The PDK used here is IHP SG13G2 with a modified .lib file: the timing, capacitance and power values were changed, while the .lef, .gds and wire RC files are unchanged. All results below are for the modified .lib, and differ from what the original PDK gives.

==> config.mk <==
export PLATFORM = ihp-sg13g2
export DESIGN_NAME = simple_circuit_input_conditioner_flat
export DESIGN_NICKNAME = d
export VERILOG_FILES = /design/src/rtl/simple_circuit_input_conditioner_if.sv /design/src/rtl/simple_circuit_input_conditioner.sv /design/src/flat_wrapper.sv
export SDC_FILE = /design/constraint.sdc
export NUM_CORES = 1
export LEC_CHECK = 0
export BUFFER_PORTS_ARGS = -buffer_cell sg13g2_buf_2
export CELL_PAD_IN_SITES_DETAIL_PLACEMENT = 0
export CELL_PAD_IN_SITES_GLOBAL_PLACEMENT = 1
export CORE_MARGIN = 18
export CORE_UTILIZATION = 50
export DETAILED_ROUTE_END_ITERATION = 8
export GPL_TIMING_DRIVEN = 0
export HOLD_SLACK_MARGIN = 0.12
export LIB_FILES = /design/modified/sg13g2_stdcell_typ_1p20V_25C.lib
export PLACE_DENSITY = 0.91
export SYNTH_ARGS = -nofsm -noshare
export SYNTH_HDL_FRONTEND = slang
export SYNTH_SLANG_ARGS = --single-unit
==> constraint.sdc <==
create_clock -name clk -period 3 [get_ports clk]
set_input_delay 0.45 -clock clk [delete_from_list [all_inputs] [get_ports clk]]
set_output_delay 0.45 -clock clk [all_outputs]
set_load 0.03 [all_outputs]
==> src/rtl/simple_circuit_input_conditioner_if.sv <==
// Switch-input conditioner bus: raw pins and enable in,
// debounced levels, edge strobes and status out.
interface simple_circuit_input_conditioner_if #(
  parameter int NCH = 3
);
  logic           ena;
  logic [NCH-1:0] raw_in;
  logic [NCH-1:0] clean;
  logic [NCH-1:0] rise;
  logic [NCH-1:0] fall;
  logic           settled;
  logic [3:0]     chg_count;

  modport master (
    output ena,
    output raw_in,
    input  clean,
    input  rise,
    input  fall,
    input  settled,
    input  chg_count
  );

  modport slave (
    input  ena,
    input  raw_in,
    output clean,
    output rise,
    output fall,
    output settled,
    output chg_count
  );
endinterface

==> src/rtl/simple_circuit_input_conditioner.sv <==
// Two-flop synchronizer plus per-channel counting debouncer
// feeding A/B/C, with edge strobes, settled flag and counter.
module simple_circuit_input_conditioner #(
  parameter int NCH             = 3,
  parameter int DEBOUNCE_CYCLES = 16,
  parameter int CNT_W           = 5
) (
  input logic clk,
  input logic rst_n,
  simple_circuit_input_conditioner_if.slave bus
);

  localparam logic [CNT_W-1:0] LAST =
    CNT_W'(DEBOUNCE_CYCLES - 1);

  typedef enum logic {
    ST_STABLE  = 1'b0,
    ST_PENDING = 1'b1
  } state_e;

  logic [NCH-1:0]            s1_q;
  logic [NCH-1:0]            s2_q;
  logic [NCH-1:0][CNT_W-1:0] cnt_q;
  logic [NCH-1:0][CNT_W-1:0] cnt_d;
  logic [NCH-1:0]            clean_q;
  logic [NCH-1:0]            clean_d;
  logic [NCH-1:0]            rise_q;
  logic [NCH-1:0]            rise_d;
  logic [NCH-1:0]            fall_q;
  logic [NCH-1:0]            fall_d;
  logic [3:0]                chg_q;
  logic [3:0]                chg_d;
  logic [NCH-1:0]            acc;
  logic [3:0]                nacc;
  state_e                    st [NCH];
  logic                      settled;

  // Synchronizer runs whenever out of reset, independent of ena
  always_ff @(posedge clk) begin
    if (!rst_n) begin
      s1_q <= '0;
      s2_q <= '0;
    end else begin
      s1_q <= bus.raw_in;
      s2_q <= s1_q;
    end
  end

  // Decode each channel's debounce state from its counter
  always_comb begin
    for (int i = 0; i < NCH; i++) begin
      st[i] = (cnt_q[i] == '0) ? ST_STABLE : ST_PENDING;
    end
  end

  // Debounce next-state: cancel, count, or accept per channel
  always_comb begin
    cnt_d   = cnt_q;
    clean_d = clean_q;
    rise_d  = '0;
    fall_d  = '0;
    acc     = '0;
    nacc    = '0;
    for (int i = 0; i < NCH; i++) begin
      unique case (1'b1)
        !bus.ena: begin
          cnt_d[i] = '0;
        end
        bus.ena && (s2_q[i] == clean_q[i]): begin
          cnt_d[i] = '0;
        end
        bus.ena && (s2_q[i] != clean_q[i])
          && (cnt_q[i] == LAST): begin
          cnt_d[i]   = '0;
          clean_d[i] = s2_q[i];
          rise_d[i]  = s2_q[i];
          fall_d[i]  = ~s2_q[i];
          acc[i]     = 1'b1;
        end
        default: begin
          cnt_d[i] = cnt_q[i] + CNT_W'(1);
        end
      endcase
    end
    for (int i = 0; i < NCH; i++) begin
      nacc = nacc + 4'(acc[i]);
    end
    chg_d = chg_q + nacc;
  end

  // Debounce state, registered strobes and transition counter
  always_ff @(posedge clk) begin
    if (!rst_n) begin
      cnt_q   <= '0;
      clean_q <= '0;
      rise_q  <= '0;
      fall_q  <= '0;
      chg_q   <= '0;
    end else begin
      cnt_q   <= cnt_d;
      clean_q <= clean_d;
      rise_q  <= rise_d;
      fall_q  <= fall_d;
      chg_q   <= chg_d;
    end
  end

  // Settled when no channel is counting and sync agrees with clean
  always_comb begin
    settled = 1'b1;
    for (int i = 0; i < NCH; i++) begin
      if ((st[i] != ST_STABLE) || (s2_q[i] != clean_q[i])) begin
        settled = 1'b0;
      end
    end
  end

  assign bus.clean     = clean_q;
  assign bus.rise      = rise_q;
  assign bus.fall      = fall_q;
  assign bus.settled   = settled;
  assign bus.chg_count = chg_q;

endmodule

==> src/flat_wrapper.sv <==
// flat-port wrapper written by rule: the top's interface ports become plain ports
module simple_circuit_input_conditioner_flat 
#(
  parameter int NCH             = 3,
  parameter int DEBOUNCE_CYCLES = 16,
  parameter int CNT_W           = 5
)
  (clk, rst_n, bus_ena, bus_raw_in, bus_clean, bus_rise, bus_fall, bus_settled, bus_chg_count);
  simple_circuit_input_conditioner_if #(.NCH(NCH)) bus_i ();
  input logic clk;
  input logic rst_n;
  input wire logic [$bits(bus_i.ena)-1:0] bus_ena;
  input wire logic [$bits(bus_i.raw_in)-1:0] bus_raw_in;
  output wire logic [$bits(bus_i.clean)-1:0] bus_clean;
  output wire logic [$bits(bus_i.rise)-1:0] bus_rise;
  output wire logic [$bits(bus_i.fall)-1:0] bus_fall;
  output wire logic [$bits(bus_i.settled)-1:0] bus_settled;
  output wire logic [$bits(bus_i.chg_count)-1:0] bus_chg_count;
  assign bus_i.ena = bus_ena;
  assign bus_i.raw_in = bus_raw_in;
  assign bus_clean = bus_i.clean;
  assign bus_rise = bus_i.rise;
  assign bus_fall = bus_i.fall;
  assign bus_settled = bus_i.settled;
  assign bus_chg_count = bus_i.chg_count;
  simple_circuit_input_conditioner #(.NCH(NCH), .DEBOUNCE_CYCLES(DEBOUNCE_CYCLES), .CNT_W(CNT_W)) u_core (.clk(clk), .rst_n(rst_n), .bus(bus_i));
endmodule
==> ihp-sg13g2_excerpts/config.mk <==
# Excerpt of ihp-sg13g2/config.mk
# A value set with ?= is a default, which the design's own settings replace.
export DONT_USE_CELLS += \
sg13g2_lgcp_1 \
sg13g2_sighold \
sg13g2_slgcp_1 \
sg13g2_dfrbp_2
export IO_PLACER_V ?= Metal2
export IO_PLACER_H ?= Metal3
export MIN_ROUTING_LAYER    ?= Metal2
export MAX_ROUTING_LAYER    ?= Metal5
==> ihp-sg13g2_excerpts/tech.lef <==
# Excerpt of ihp-sg13g2/lef/sg13g2_tech.lef
LAYER Metal1
  TYPE ROUTING ;
  DIRECTION HORIZONTAL ;
  PITCH 0.42 ;
  WIDTH 0.16 ;
END Metal1
LAYER Metal2
  TYPE ROUTING ;
  DIRECTION VERTICAL ;
  PITCH 0.48 ;
  WIDTH 0.20 ;
END Metal2
LAYER Metal3
  TYPE ROUTING ;
  DIRECTION HORIZONTAL ;
  PITCH 0.42 ;
  WIDTH 0.20 ;
END Metal3
LAYER Metal4
  TYPE ROUTING ;
  DIRECTION VERTICAL ;
  PITCH 0.48 ;
  WIDTH 0.20 ;
END Metal4
LAYER Metal5
  TYPE ROUTING ;
  DIRECTION HORIZONTAL ;
  PITCH 0.42 ;
  WIDTH 0.20 ;
END Metal5
# Excerpt of ihp-sg13g2/lef/sg13g2_stdcell.lef
SITE CoreSite
  CLASS CORE ;
  SIZE 0.48 BY 3.78 ;
END CoreSite
==> ihp-sg13g2_excerpts/setRC.tcl <==
# Excerpt of ihp-sg13g2/setRC.tcl
# kohm/um and pF/um, for estimates until the routed wires are extracted.
set_layer_rc -layer Metal2 -resistance 2.53519E-03 -capacitance 1.69121E-04
set_layer_rc -layer Metal3 -resistance 1.54329E-03 -capacitance 1.82832E-04
set_layer_rc -layer Metal4 -resistance 6.31424E-04 -capacitance 1.66454E-04
set_layer_rc -layer Metal5 -resistance 6.84051E-04 -capacitance 8.57431E-05
set_wire_rc -signal -resistance 2.07259E-03 -capacitance 1.73072E-04
set_wire_rc -clock -resistance 2.48603E-03 -capacitance 1.44812E-04
==> ihp-sg13g2_excerpts/modified/cells.lib <==
/* modified .lib: these are not the original PDK's values */
/* An excerpt, not the whole library; the values are the modified ones that the flow read. It holds,
   for a selection of cell families, the type with the most instances after synthesis of run 1. It
   also covers part of the worst setup path after layout of run 1. Delay tables are given for some
   arcs of that path, cut to the rows and columns near its slews and loads. The other tables are
   samples, cut to their first index points. Everything else is left out. */
/* /design/modified/sg13g2_stdcell_typ_1p20V_25C.lib (modified) */
library (sg13g2_stdcell_typ_1p20V_25C) {
  delay_model : table_lookup;
  capacitive_load_unit (1,pf);
  leakage_power_unit : "1pW";
  time_unit : "1ns";
  voltage_unit : "1V";
  nom_voltage : 1.2;
  power_lut_template (POWER_7x7ds1) {
    variable_1 : input_transition_time;
    variable_2 : total_output_net_capacitance;
  }
  lu_table_template (TIMING_DELAY_7x7ds1) {
    variable_1 : input_net_transition;
    variable_2 : total_output_net_capacitance;
  }
  power_lut_template (passive_POWER_7x1ds1) {
    variable_1 : input_transition_time;
  }
  cell (sg13g2_a21oi_1) {
    area : 9.072;
    cell_leakage_power : 78.9891;
    pin (Y) {
      direction : "output";
      function : "!((A1*A2)+B1)";
      timing () {
        related_pin : "A1";
        timing_sense : negative_unate;
        timing_type : combinational;
        cell_rise (TIMING_DELAY_7x7ds1) {
          index_1 ("0.0186, 0.0966");
          index_2 ("0.001, 0.0234");
          values ( \
            "0.0408119, 0.155472", \
            "0.0632036, 0.183711" \
          );
        }
      }
    }
    pin (A1) {
      direction : "input";
      capacitance : 0.0029235;
    }
    pin (A2) {
      direction : "input";
      capacitance : 0.00295801;
    }
    pin (B1) {
      direction : "input";
      capacitance : 0.00279194;
    }
  }
  cell (sg13g2_and2_1) {
    area : 9.072;
    cell_leakage_power : 59.1723;
    pin (X) {
      direction : "output";
      function : "(A*B)";
      timing () {
        related_pin : "A";
        timing_sense : positive_unate;
        timing_type : combinational;
        cell_rise (TIMING_DELAY_7x7ds1) {
          index_1 ("0.0186, 0.0966, 0.174");
          index_2 ("0.001, 0.0234, 0.039");
          values ( \
            "0.0808829, 0.1648, 0.218118", \
            "0.120154, 0.205259, 0.258484", \
            "0.145925, 0.232038, 0.285539" \
          );
        }
      }
    }
    pin (A) {
      direction : "input";
      capacitance : 0.0022883;
    }
    pin (B) {
      direction : "input";
      capacitance : 0.00228251;
    }
  }
  cell (sg13g2_buf_1) {
    area : 7.2576;
    cell_leakage_power : 61.7775;
    pin (X) {
      direction : "output";
      function : "A";
    }
    pin (A) {
      direction : "input";
      capacitance : 0.00192388;
    }
  }
  cell (sg13g2_buf_2) {
    area : 9.072;
    pin (X) {
      direction : "output";
      function : "A";
      timing () {
        related_pin : "A";
        timing_sense : positive_unate;
        timing_type : combinational;
        cell_rise (TIMING_DELAY_7x7ds1) {
          index_1 ("0.0966, 0.174");
          index_2 ("0.001, 0.0468");
          values ( \
            "0.101924, 0.179548", \
            "0.128329, 0.207568" \
          );
        }
      }
    }
    pin (A) {
      direction : "input";
      capacitance : 0.00222637;
    }
  }
  cell (sg13g2_dfrbpq_1) {
    area : 48.9888;
    cell_leakage_power : 398.202;
    pin (Q) {
      direction : "output";
      function : "IQ";
      timing () {
        related_pin : "CLK";
        timing_sense : non_unate;
        timing_type : rising_edge;
        cell_fall (TIMING_DELAY_7x7ds1) {
          index_1 ("0.0186, 0.0966");
          index_2 ("0.0234, 0.039, 0.0648");
          values ( \
            "0.202844, 0.236419, 0.291833", \
            "0.239447, 0.273155, 0.32854" \
          );
        }
      }
    }
    pin (CLK) {
      direction : "input";
      capacitance : 0.00224344;
      internal_power () {
        rise_power (passive_POWER_7x1ds1) {
          index_1 ("0.0186, 0.0966, 0.174");
          values ( \
            "0.00773276, 0.00746235, 0.00748083" \
          );
        }
      }
    }
    pin (D) {
      direction : "input";
      capacitance : 0.00114989;
    }
    pin (RESET_B) {
      direction : "input";
      capacitance : 0.00412019;
    }
    ff (IQ,IQN) {
      clear : "RESET_B'";
      clocked_on : "CLK";
      next_state : "D";
    }
  }
  cell (sg13g2_inv_1) {
    area : 5.4432;
    cell_leakage_power : 45.9923;
    pin (Y) {
      direction : "output";
      function : "!(A)";
      timing () {
        related_pin : "A";
        timing_sense : negative_unate;
        timing_type : combinational;
        cell_rise (TIMING_DELAY_7x7ds1) {
          index_1 ("0.0186, 0.0966, 0.174");
          index_2 ("0.001, 0.0234, 0.039");
          values ( \
            "0.0185082, 0.0764072, 0.115323", \
            "0.0358501, 0.114641, 0.155108", \
            "0.0445134, 0.144927, 0.190113" \
          );
        }
      }
    }
    pin (A) {
      direction : "input";
      capacitance : 0.0026954;
    }
  }
  cell (sg13g2_nand3_1) {
    area : 9.072;
    cell_leakage_power : 46.2079;
    pin (Y) {
      direction : "output";
      function : "!(A*B*C)";
    }
    pin (A) {
      direction : "input";
      capacitance : 0.00230382;
    }
    pin (B) {
      direction : "input";
      capacitance : 0.00240759;
    }
    pin (C) {
      direction : "input";
      capacitance : 0.00238334;
    }
  }
  cell (sg13g2_nand4_1) {
    area : 10.8864;
    pin (Y) {
      direction : "output";
      function : "!(A*B*C*D)";
      timing () {
        related_pin : "C";
        timing_sense : negative_unate;
        timing_type : combinational;
        cell_fall (TIMING_DELAY_7x7ds1) {
          index_1 ("0.0966, 0.174");
          index_2 ("0.001, 0.0234");
          values ( \
            "0.0754848, 0.206713", \
            "0.0883894, 0.225482" \
          );
        }
      }
    }
    pin (A) {
      direction : "input";
      capacitance : 0.00229682;
    }
    pin (B) {
      direction : "input";
      capacitance : 0.00240827;
    }
    pin (C) {
      direction : "input";
      capacitance : 0.00242326;
    }
    pin (D) {
      direction : "input";
      capacitance : 0.00239947;
    }
  }
  cell (sg13g2_nor2_1) {
    area : 7.2576;
    cell_leakage_power : 36.4863;
    pin (Y) {
      direction : "output";
      function : "!(A+B)";
      internal_power () {
        related_pin : "B";
        rise_power (POWER_7x7ds1) {
          index_1 ("0.0186, 0.0966");
          index_2 ("0.001, 0.0234, 0.039");
          values ( \
            "0.00178203, 0.00211535, 0.00211735", \
            "0.00171549, 0.00191327, 0.00194161" \
          );
        }
      }
    }
    pin (A) {
      direction : "input";
      capacitance : 0.00285824;
    }
    pin (B) {
      direction : "input";
      capacitance : 0.00274392;
    }
  }
  cell (sg13g2_nor4_1) {
    area : 10.8864;
    pin (Y) {
      direction : "output";
      function : "!(A+B+C+D)";
      timing () {
        related_pin : "A";
        timing_sense : negative_unate;
        timing_type : combinational;
        cell_rise (TIMING_DELAY_7x7ds1) {
          index_1 ("0.0186, 0.0966");
          index_2 ("0.001, 0.0234");
          values ( \
            "0.0973308, 0.321386", \
            "0.118575, 0.343285" \
          );
        }
      }
    }
    pin (A) {
      direction : "input";
      capacitance : 0.00280754;
    }
    pin (B) {
      direction : "input";
      capacitance : 0.00282282;
    }
    pin (C) {
      direction : "input";
      capacitance : 0.00279399;
    }
    pin (D) {
      direction : "input";
      capacitance : 0.00266263;
    }
  }
  cell (sg13g2_o21ai_1) {
    area : 9.072;
    cell_leakage_power : 105.111;
    pin (Y) {
      direction : "output";
      function : "!((A1+A2)*B1)";
      timing () {
        related_pin : "A1";
        timing_sense : negative_unate;
        timing_type : combinational;
        cell_rise (TIMING_DELAY_7x7ds1) {
          index_1 ("0.0186, 0.0966");
          index_2 ("0.001, 0.0234, 0.039");
          values ( \
            "0.0447838, 0.14983, 0.221759", \
            "0.0638834, 0.171541, 0.24366" \
          );
        }
      }
    }
    pin (A1) {
      direction : "input";
      capacitance : 0.00242752;
    }
    pin (A2) {
      direction : "input";
      capacitance : 0.00240523;
    }
    pin (B1) {
      direction : "input";
      capacitance : 0.00231093;
    }
  }
  cell (sg13g2_or4_2) {
    area : 16.3296;
    cell_leakage_power : 149.675;
    pin (X) {
      direction : "output";
      function : "(A+B+C+D)";
      timing () {
        related_pin : "A";
        timing_sense : positive_unate;
        timing_type : combinational;
        cell_rise (TIMING_DELAY_7x7ds1) {
          index_1 ("0.0186, 0.0966, 0.174");
          index_2 ("0.001, 0.0468, 0.078");
          values ( \
            "0.052069, 0.102736, 0.132454", \
            "0.0824763, 0.133311, 0.163004", \
            "0.104612, 0.156653, 0.186154" \
          );
        }
      }
    }
    pin (A) {
      direction : "input";
      capacitance : 0.00195162;
    }
    pin (B) {
      direction : "input";
      capacitance : 0.0018963;
    }
    pin (C) {
      direction : "input";
      capacitance : 0.00187226;
    }
    pin (D) {
      direction : "input";
      capacitance : 0.00180733;
    }
  }
  cell (sg13g2_tiehi) {
    area : 7.2576;
    cell_leakage_power : 49.9368;
    pin (L_HI) {
      direction : "output";
      function : "1";
    }
  }
  cell (sg13g2_xnor2_1) {
    area : 14.5152;
    cell_leakage_power : 97.3835;
    pin (Y) {
      direction : "output";
      function : "!(A^B)";
      timing () {
        related_pin : "A";
        timing_sense : non_unate;
        timing_type : combinational;
        cell_rise (TIMING_DELAY_7x7ds1) {
          index_1 ("0.0186, 0.0966");
          index_2 ("0.001, 0.0234");
          values ( \
            "0.0342695, 0.117441", \
            "0.0516208, 0.137707" \
          );
        }
      }
      internal_power () {
        related_pin : "B";
        rise_power (POWER_7x7ds1) {
          index_1 ("0.0186, 0.0966, 0.174");
          index_2 ("0.001, 0.0234");
          values ( \
            "0.00970469, 0.00966435", \
            "0.00929331, 0.00948565", \
            "0.00930012, 0.00950265" \
          );
        }
      }
    }
    pin (A) {
      direction : "input";
      capacitance : 0.00556557;
    }
    pin (B) {
      direction : "input";
      capacitance : 0.00503743;
    }
  }
}
Results with the modified .lib:
Cells and area after synthesis of run 1, for the excerpt's cell types
{ "synth_cells_by_type": {"columns": ["cell_type", "count", "total_area_um2"], "rows": [
  ["dfrbpq_1", 34, 1665.6],
  ["nor2_1", 17, 123.4],
  ["nor4_1", 10, 108.9],
  ["nand3_1", 10, 90.7],
  ["xnor2_1", 9, 130.6],
  ["and2_1", 9, 81.6],
  ["nand4_1", 6, 65.3],
  ["o21ai_1", 6, 54.4],
  ["inv_1", 5, 27.2],
  ["a21oi_1", 4, 36.3],
  ["buf_1", 4, 29.0],
  ["or4_2", 1, 16.3],
  ["tiehi", 1, 7.3],
  ["other types (13)", 41, 462.6],
  ["total", 157, 2899.4]
]} }

Cell delays on the worst setup path of the routed design of run 1
With extracted wires. A load is pins plus wire; the timer also models wire resistance, so a delay can differ from the table's value at that load.
{ "layout_launch": {"path_kind": "reg-to-output", "launch_clk_at_ns": 0.2315} }
{ "layout_arcs": {"columns": ["cell_type", "pins", "edges", "input_wire_delay_ns", "input_transition_ns", "load_pF", "arc_delay_ns"], "rows": [
  ["dfrbpq_1", "CLK -> Q", "rise -> fall", 0.0000, 0.0404, 0.0247, 0.2158],
  ["nor4_1", "A -> Y", "fall -> rise", 0.0002, 0.0791, 0.0037, 0.1405],
  ["nand4_1", "C -> Y", "rise -> fall", 0.0000, 0.1055, 0.0046, 0.0980],
  ["nor4_1", "A -> Y", "fall -> rise", 0.0000, 0.0714, 0.0064, 0.1662],
  ["buf_2", "A -> X", "rise -> rise", 0.0001, 0.1384, 0.0327, 0.1702]
]} }
{ "layout_path_end": {"arrival_time_ns": 1.0232, "required_time_ns": 2.5500, "slack_ns": 1.5268} }

Results with the modified .lib:
==> summary.md, run 1 <==
| Metric | Value |
|---|---|
| Final setup fails | 0 |
| Min cycle time layout | 1.473 ns |
| CP Launch Type | flip-flop |
| Cell area after layout | 3502 µm² |
| R2r worst-path depth | 7 |
| Max-fanout violation count | 0 |
| Htree depth | 3 |
| Initial Util | 0.5323 |
| Synth Cell Area | 2899 µm² |
| Run status | completed |
| Max Cap Violations | 0 |
| Initial antenna violation count | 0 |
| Final nets | 227 |
| Core Region | 5447 µm² |
| Placed cell area | 3317 µm² |
| # Taps | 0 |
| First-pass GRT wire length | 7315 µm |
| Cts repair resizes | 0 |
| Die span in y | 112.2 µm |
| Clock root buffer | buf_4 |
| Sequential fraction of the synthesis area | 0.5745 |
| Hold Slack | 0.2661 ns |
| CTS clk-pin slew, worst paths | 0.04 ns |
| RSZ-0062 raised after global routing | false |
| Tot Pwr | 0.7420 mW |
| Sink Count | 34 |
| Largest family of logic cells by synthesized area | simple AND/OR/NAND/NOR gates |
| Overall routed net length | 4522 µm |
| CTS tree | done |
| TritonRoute pass-1 iters | 4 |
| Total GRT Usage | 0.05454 |
| Leakage | 108.4 nW |
| Worst hold-check path type | reg2reg |
| Vias/cell | 5.396 |
| Dpl cells | 210 |
| TritonCTS buffer count | 9 |
| Postcts setup bufs | 0 |
| Post-route setup TNS | 0 ns |
| CTS Buffer Depth | 2 |
| Worst slack, placed | 1.594 ns |
| Mux contribution to synthesized area | 0 |
| Fin util | 0.6429 |
| Top FF cell, synth | dfrbpq_1 |
| Final GP Congestion | 0.4651 |
| Worst Path Arrival | 1.02 ns |
| Max Fclk | 678.8 MHz |
| Kind of end point of the critical path | output pin |
| HPWL after DPL | 3453 µm |
| Full die area | 12580 µm² |
| CTS Hold Bufs | 0 |
| Largest net degree at the start of global routing | 9 |
| Vias in the first global route | 1221 |
| Antenna fix cells | 0 |
| Die width | 112.2 µm |
| CP most frequent cell | nor4_1 |
| Critical path class | reg2out |
| Post-synthesis xor/xnor area fraction | 0.09011 |
| Area growth syn-to-layout | 20.78% |
| Drt first-iter violations | 105 |
| Routed via count | 1214 |
| Final worst setup slack | 1.527 ns |
| Hold depth | 2 |
| Worst Path Required | 2.55 ns |
| Post-synthesis compound-gate area fraction | 0.04004 |
| Cell variety after synth | 26 |
| Port bufs | 18 |
| Mapped Cells | 157 |
| Slowest stage cell, crit path | dfrbpq_1 |
| Cell breakdown of the critical path | nor4_1 -> nand4_1 -> nor4_1 -> buf_2 |
| CP max FO | 5 |
| Fraction of final layout cells sized beyond drive strength 1 | 0.1600 |
| Pwr Density | 211.9 nW/µm² |
| Final Max Tran Viols | 0 |
| Post-route insts no fill | 225 |
| Synth warnings | 1 |
| Final period util | 0.4911 |
| Fraction of the mapped netlist area in simple logic gates | 0.2735 |
| Worst rel slew slack | 0.8743 |
| CP max stage delay | 0.22 ns |
| Syn Area/Cell | 18.47 µm² |
| Grt total ovfl | 0 |
| Clk_skew | 0.006988 ns |
| Remaining antenna violation count | 0 |
| DRC viols | 0 |
| Worst-Skew Late Latency | 0.24 ns |
| Actual slew at the worst max-slew pin | 0.3151 ns |
| Worst vdd ir | 1.825 mV |
| Synthesized flop and latch total | 34 |
| Site Rows | 19 |
| IO Count | 20 |
| Hold Fails Final Rpt | 0 |
| WL/cell | 20.10 µm |
==> final cells by class <==
type | count | area, µm²
clock buffers | 15 | 185.1
multi-input cells | 113 | 1170
inverters | 5 | 27.22
plain buffers | 4 | 29.03
flip-flops and latches | 34 | 1666
tie cells | 34 | 246.8
fillers | 272 | 1945
repair buffers | 20 | 177.8
==> state kept, by name, indices dropped and copies added, names as in the netlist <==
register and flops:
u_core.bus.chg_count 4, u_core.bus.clean 3, u_core.bus.fall 3, u_core.bus.rise 3, u_core.cnt_q 15, u_core.s1_q 3
u_core.s2_q 3
==> cells in the mapped netlist (2+ instances only) <==
library cell | n | area share
and3_1 | 2 | 0.0088
nand3_1 | 10 | 0.031
a21oi_1 | 4 | 0.013
dfrbpq_1 | 34 | 0.57
nor4_1 | 10 | 0.038
xnor2_1 | 9 | 0.045
nand4_1 | 6 | 0.023
nor2_1 | 17 | 0.043
nor4_2 | 2 | 0.015
xor2_1 | 9 | 0.045
and4_1 | 2 | 0.010
nand2_1 | 10 | 0.025
o21ai_1 | 6 | 0.019
nand2b_1 | 6 | 0.019
buf_1 | 4 | 0.010
inv_1 | 5 | 0.0094
nor3_1 | 4 | 0.013
and2_1 | 9 | 0.028
==> final timing paths <==
kind / slack, ns / start / end
worst max register to register: 1.77 / u_core.cnt_q[12] / u_core.bus.chg_count[3]
worst min register to register: 0.27 / u_core.bus.chg_count[3] / u_core.bus.chg_count[3]
worst max-delay path: 1.53 / u_core.cnt_q[7] / bus_settled
worst min-delay path: 0.27 / u_core.bus.chg_count[3] / u_core.bus.chg_count[3]
==> layer usage <==
layer	routed length (µm)	share of wire	track usage
Metal5	0	0	0
Metal3	1860	0.41	0.07623
Metal2	2521	0.56	0.1499
Metal4	141	0.031	0.001533
==> cells by family (layout without fill, tap and decap cells) <==
family / Yosys count / after routing
and+or+nand+nor: 83 / 83
other: 1 / 34
AOI/OAI and AO/OA: 12 / 12
buffers and inverters: 9 / 44
DFF: 34 / 34
xor gates and xnor gates: 18 / 18
==> cells in the final DEF (no fill, tap or decap), drive strengths merged, types with 9 or more instances in the layout <==
cell / instances
buf: 39
dfrbpq: 34
tiehi: 34
nor2: 17
nor4: 12
nand3: 10
nand2: 10
xor2: 9
xnor2: 9
and2: 9
==> worst max-delay path, delay by kind of cell (launching register included) <==
kind	cells	cell delay, ns
and+or+nand+nor	3	0.41
buffers and inverters	1	0.17
DFF	1	0.22
==> power by group <==
group	switching [mW]	internal [mW]	total (mW)
sequential	0.00215	0.431	0.434
clock	0.0948	0.193	0.288
combinational	0.0132	0.00746	0.0206
total	0.110	0.632	0.742
(Power assumes the default switching activity.)
==> inputs of run 2 (changes only) <==
--- a/config.mk
+++ b/config.mk
@@ -9,12 +9,12 @@
 export CELL_PAD_IN_SITES_DETAIL_PLACEMENT = 0
 export CELL_PAD_IN_SITES_GLOBAL_PLACEMENT = 1
 export CORE_MARGIN = 18
-export CORE_UTILIZATION = 50
+export CORE_UTILIZATION = 46
 export DETAILED_ROUTE_END_ITERATION = 8
 export GPL_TIMING_DRIVEN = 0
 export HOLD_SLACK_MARGIN = 0.12
 export LIB_FILES = /design/modified/sg13g2_stdcell_typ_1p20V_25C.lib
-export PLACE_DENSITY = 0.91
+export PLACE_DENSITY = 0.85
 export SYNTH_ARGS = -nofsm -noshare
 export SYNTH_HDL_FRONTEND = slang
 export SYNTH_SLANG_ARGS = --single-unit
==> constraint.sdc (replaced) <==
create_clock -name clk -period 1.36 [get_ports clk]
set_input_delay 0.204 -clock clk [delete_from_list [all_inputs] [get_ports clk]]
set_output_delay 0.204 -clock clk [all_outputs]
set_load 0.03 [all_outputs]
Results with the modified .lib:
==> run 2 against run 1 <==
  * Global-route usage fell by 0.29 points
  * Sequential power rose by 120%
  * Die area rose by 5.9%
  * Critical path depth rose by 2
  * Clock power rose by 120%
  * Clock skew fell by 0.0025 ns
==> summary.md, run 2 (synthesis results as in run 1) <==
| Metric | Value |
|---|---|
| Min cycle time layout | 1.243 ns |
| Critical path class | reg2reg |
| Largest net degree at the start of global routing | 9 (unchanged) |
| Postcts setup bufs | 0 (unchanged) |
| Routing usage on Metal4 | 0 (-0.001533) |
| Tot Pwr | 1.639 mW (+120%) |
| Antenna fix cells | 0 (unchanged) |
| CP Launch Type | flip-flop |
| Die span in y | 115.4 µm (+2.9%) |
| Clk_skew | 0.004503 ns (-0.002485 ns) |
| Multi-input logic area | 1181 µm² (+0.93%) |
| Max Cap Violations | 0 (unchanged) |
| TritonCTS buffer count | 9 (unchanged) |
| Final period util | 0.9136 |
| Fraction of final layout cells sized beyond drive strength 1 | 0.1630 (+0.002996) |
| First-pass GRT wire length | 7545 µm (+3.1%) |
| WL/cell | 20.17 µm (+0.37%) |
| Hold Slack | 0.1392 ns (-0.1269 ns) |
| Area growth syn-to-layout | 22.28% |
| Remaining antenna violation count | 0 (unchanged) |
| Core Region | 5951 µm² (+9.3%) |
| Run status | completed |
| Hold Fails Final Rpt | 0 (unchanged) |
| Routed via count | 1233 (+1.6%) |
| Full die area | 13310 µm² (+5.9%) |
| Final setup fails | 0 (unchanged) |
| Actual slew at the worst max-slew pin | 0.3412 ns (+0.02612 ns) |
| Worst vdd ir | 2.240 mV (+23%) |
| Max FFs per register | 15 (unchanged) |
| Max Fclk | 804.8 MHz |
| Grt Metal2 use | 0.1376 (-0.01226) |
| Die width | 115.4 µm (+2.9%) |
| Kind of end point of the critical path | flip-flop |
| GR Metal3 Demand/Resource | 0.07676 (+0.0005300) |
| Pwr Density | 462.2 nW/µm² (+120%) |
| Worst Path Arrival | 1.36 ns (+0.34 ns) |
| Post-route setup TNS | 0 ns (unchanged) |
| Vias in the first global route | 1228 (+0.57%) |
| Worst hold-check path type | in2reg |
| Port bufs | 18 (unchanged) |
| Overall routed net length | 4579 µm (+1.3%) |
| Drt first-iter violations | 99 (-5.7%) |
| Initial Util | 0.4872 (-0.04512) |
| RSZ-0062 raised after global routing | false |
| Worst-Skew Late Latency | 0.24 ns (about the same) |
| Fin util | 0.5957 (-0.04717) |
| Most frequent cells in the layout | 34 x dfrbpq_1, 34 x tiehi, 24 x buf_2 |
| CTS clk-pin slew, worst paths | 0.04 ns (about the same) |
| IO Count | 20 (unchanged) |
| Fillers | 316 (+16%) |
| Final GP Congestion | 0.4586 (-1.4%) |
| Worst Path Required | 1.48 ns (-1.07 ns) |
| Sink Count | 34 (unchanged) |
| CTS Buffer Depth | 2 (unchanged) |
| Final worst setup slack | 0.1175 ns (-1.409 ns) |
| Grt total ovfl | 0 (unchanged) |
| Leakage | 134.5 nW (+24%) |
| Worst rel slew slack | 0.8639 (-0.01042) |
| Total GRT Usage | 0.05162 (-0.002920) |
| TritonRoute pass-1 iters | 4 (unchanged) |
| Worst slack, placed | 0.1596 ns (-1.434 ns) |
| Gr busiest metal | Metal2 |
| Clock root buffer | buf_4 |
| # Taps | 0 (unchanged) |
| Htree depth | 3 (unchanged) |
| Max-fanout violation count | 0 (unchanged) |
| Site Rows | 20 (+1) |
| CTS tree | done |
| Final Max Tran Viols | 0 (unchanged) |
| Register area | 1666 µm² (unchanged) |
| Largest Register | u_core.cnt_q |
| Initial antenna violation count | 0 (unchanged) |
| CP max FO | 7 (+2) |
| Vias/cell | 5.432 (+0.67%) |
| HPWL after DPL | 3486 µm (+0.96%) |
| Final nets | 229 (+0.88%) |
| DRC viols | 0 (unchanged) |
==> run 2: cell types whose count changed in the layout (fill, tap and decap cells not counted) <==
| cell | delta |
|---|---|
| nor4_2 | +1 |
| dlygate4sd3_1 | +2 |
| nor4_1 | -1 |
==> run 2: worst paths after layout <==
kind	from	endpoint	slack (ns)	cells past startpoint
worst max-delay path	u_core.cnt_q[5]	u_core.bus.chg_count[3]	0.12	6
worst min register to register	u_core.bus.chg_count[3]	u_core.bus.chg_count[3]	0.26	2
worst max register to register	u_core.cnt_q[5]	u_core.bus.chg_count[3]	0.12	6
worst min-delay path	bus_raw_in[1]	u_core.s1_q[1]	0.14	2
==> run 2: stage by stage <==
step,area [µm²],std cells
after floorplan,3139,190
after global placement,3302,208
after detailed placement,3317,210
after CTS,3502,225
after global routing,3545,227
final,3545,227
==> run 2: layer usage <==
layer	wire length, µm	up-vias
Metal1	-	678
Metal2	2559	530
Metal3	1911	25
Metal4	109	0
Metal5	0	-
==> run 2: worst max-delay path, stage by stage (launching register included) <==
cell	delay (ns)
dfrbpq_1	0.25
nand4_1	0.14
nor3_1	0.32
and4_1	0.29
nor4_1	0.07
nand3_1	0.04
o21ai_1	0.03
==> run 2: what timing repair did <==
action,in CTS,in global routing
endpoints found under the hold margin,0,2
setup endpoints to repair,0,1
gates resized for setup,0,1
hold buffers,0,2
==> run 2: where the power goes <==
group | switching (mW) | internal [mW] | total [mW]
registers | 0.00489 | 0.952 | 0.957
clock network | 0.205 | 0.425 | 0.631
logic | 0.0298 | 0.0211 | 0.0509
total | 0.240 | 1.40 | 1.64
==> run 2: layout make-up <==
class,count,share of cell area
flip-flops and latches,34,0.4698
multi-input cells,113,0.3332
tie cells,34,0.06960
repair buffers,22,0.05937
clock buffers,15,0.05220
plain buffers,4,0.008188
inverters,5,0.007677
==> inputs of run 3 (changes only) <==
--- a/config.mk
+++ b/config.mk
@@ -5,7 +5,7 @@
 export SDC_FILE = /design/constraint.sdc
 export NUM_CORES = 1
 export LEC_CHECK = 0
-export BUFFER_PORTS_ARGS = -buffer_cell sg13g2_buf_2
+export BUFFER_PORTS_ARGS = -buffer_cell sg13g2_buf_1
 export CELL_PAD_IN_SITES_DETAIL_PLACEMENT = 0
 export CELL_PAD_IN_SITES_GLOBAL_PLACEMENT = 1
 export CORE_MARGIN = 18
Results with the modified .lib:
==> run 3 against run 2 <==
  * Critical path depth is 1 higher
  * Critical endpoint unchanged
  * Sequential share of layout area grew 0.41 points
  * Largest power group unchanged
  * Core utilization shrank 0.52 points
  * Highest routed layer unchanged
==> summary.md, run 3 (synthesis results as in run 1) <==
| Metric | Value |
|---|---|
| Final GP Congestion | 0.4582 (about the same) |
| Htree depth | 3 (unchanged) |
| Drt first-iter violations | 107 (+8.1%) |
| Worst slack, placed | 0.1191 ns (-0.04055 ns) |
| Cell area after layout | 3514 µm² (-0.87%) |
| Grt total ovfl | 0 (unchanged) |
| GR Metal3 Demand/Resource | 0.07309 (-0.003668) |
| Core Region | 5951 µm² (unchanged) |
| Total GRT Usage | 0.05056 (-0.001053) |
| Clock root buffer | buf_4 |
| Slowest stage cell, crit path | dfrbpq_1 |
| Worst Path Arrival | 1.36 ns (about the same) |
| Worst Path Required | 1.48 ns (about the same) |
| Vias/cell | 5.357 (-1.4%) |
| Min cycle time layout | 1.238 ns (-0.004371 ns) |
| Antenna fix cells | 0 (unchanged) |
| Worst vdd ir | 2.636 mV (+18%) |
| Pwr Density | 465.9 nW/µm² (+0.82%) |
| Full die area | 13310 µm² (unchanged) |
| CTS clk-pin slew, worst paths | 0.04 ns (about the same) |
| Max-fanout violation count | 0 (unchanged) |
| CP top delay family | simple AND/OR/NAND/NOR gates |
| Clk_skew | 0.006953 ns (+0.002450 ns) |
| Placed cell area | 3284 µm² (-0.98%) |
| Max FFs per register | 15 (unchanged) |
| Worst-Skew Late Latency | 0.24 ns (about the same) |
| Final period util | 0.9104 (-0.003214) |
| Port bufs | 18 (unchanged) |
| Routing usage on Metal4 | 0 (unchanged) |
| DRC viols | 0 (unchanged) |
| Final setup fails | 0 (unchanged) |
| Die span in y | 115.4 µm (unchanged) |
| Gr busiest metal | Metal2 |
| Largest net degree at the start of global routing | 9 (unchanged) |
| Actual slew at the worst max-slew pin | 0.3271 ns (-0.01411 ns) |
| Sink Count | 34 (unchanged) |
| Most frequent cells in the layout | 34 x dfrbpq_1, 34 x tiehi, 23 x buf_1 |
| # Taps | 0 (unchanged) |
| TritonRoute pass-1 iters | 4 (unchanged) |
| Critical path class | reg2reg |
| CP max stage delay | 0.24 ns (-0.08 ns) |
| Remaining antenna violation count | 0 (unchanged) |
| WP buf/inv | 1 (+1) |
| Kind of end point of the critical path | flip-flop |
| Cell breakdown of the critical path | nand4_1 -> nor4_2 -> buf_1 -> and4_1 -> nor4_1 -> nand3_1 -> o21ai_1 |
| Initial antenna violation count | 0 (unchanged) |
| CP max FO | 8 (+1) |
| First-pass GRT wire length | 7365 µm (-2.4%) |
| CTS tree | done |
| Area growth syn-to-layout | 21.21% |
| Routed via count | 1216 (-1.4%) |
| Metal4 WL | 100 µm (-8.3%) |
| Final nets | 229 (unchanged) |
| Overall routed net length | 4536 µm (-0.94%) |
| Vias in the first global route | 1213 (-1.2%) |
| CP Launch Type | flip-flop |
| Worst hold-check path type | in2reg |
| Max Cap Violations | 0 (unchanged) |
| RSZ-0062 raised after global routing | false |
| Max Fclk | 807.7 MHz (+0.35%) |
| Grt Metal2 use | 0.1376 (unchanged) |
| Final worst setup slack | 0.1219 ns (+0.004371 ns) |
| Site Rows | 20 (unchanged) |
| HPWL after DPL | 3417 µm (-2.0%) |
| TritonCTS buffer count | 9 (unchanged) |
| Initial Util | 0.4872 (unchanged) |
| Final Max Tran Viols | 0 (unchanged) |
| Leakage | 133.0 nW (-1.1%) |
| Die width | 115.4 µm (unchanged) |
| Largest Register | u_core.cnt_q |
| Post-route setup TNS | 0 ns (unchanged) |
| Fin util | 0.5905 (-0.005183) |
| CTS Buffer Depth | 2 (unchanged) |
| Fraction of final layout cells sized beyond drive strength 1 | 0.08811 (-0.07489) |
| IO Count | 20 (unchanged) |
| WL/cell | 19.98 µm (-0.94%) |
| Wl on Metal2 | 2568 µm (+0.35%) |
| Metal3 wire length | 1868 µm (-2.3%) |
| Hold Fails Final Rpt | 0 (unchanged) |
| Worst rel slew slack | 0.8695 (+0.005626) |
| Run status | completed |
-- run 3: worst reg2reg max path, delay by kind of cell, from the launching register on --
family,cells,stage delay (ns)
buffers and inverters,1,0.20
DFF,1,0.24
and+or+nand+nor,5,0.65
AOI/OAI and AO/OA,1,0.03
-- run 3: per-stage QoR --
stage	total power, mW	hold slack [ns]	std cells
3_5_place_dp	1.009	0.2593	210
6_report	1.638	0.1373	227
4_1_cts	1.655	0.1327	227
5_1_grt	1.702	0.1342	227
3_3_place_gp	1.007	0.2419	208
2_1_floorplan	0.9952	0.2511	190
-- run 3: final cells by class --
cell class              count  area (µm²)
plain buffers               4       29.03
clock buffers              15       185.1
fillers                   329        2437
inverters                   5       27.22
multi-input cells         113        1181
flip-flops and latches     34        1666
tie cells                  34       246.8
repair buffers             22       179.6
-- run 3: power breakdown --
group	switching (mW)	internal, mW
clock network	0.206	0.425
registers	0.00487	0.952
logic	0.0295	0.0196
total	0.241	1.40
-- run 3: layer usage --
layer   vias up  part of all wire
Metal5        -                 0
Metal4        0             0.022
Metal3       24              0.41
Metal2      514              0.57
Metal1      678                 -
-- run 3: path summary, 6_finish.rpt --
check / start / to / slack [ns] / depth (start not counted)
setup / recovery: u_core.cnt_q[12] / u_core.bus.chg_count[3] / 0.12 / 7
hold / removal: bus_raw_in[2] / u_core.s1_q[2] / 0.14 / 2
setup reg to reg: u_core.cnt_q[12] / u_core.bus.chg_count[3] / 0.12 / 7
hold reg to reg: u_core.s1_q[2] / u_core.s2_q[2] / 0.27 / 1
-- run 3: timing repair --
item                                   CTS  global route
hold buffers                             2             0
setup endpoints to repair                0             1
resized for setup                        0             2
endpoints found under the hold margin    2             0
setup buffers                            0             0
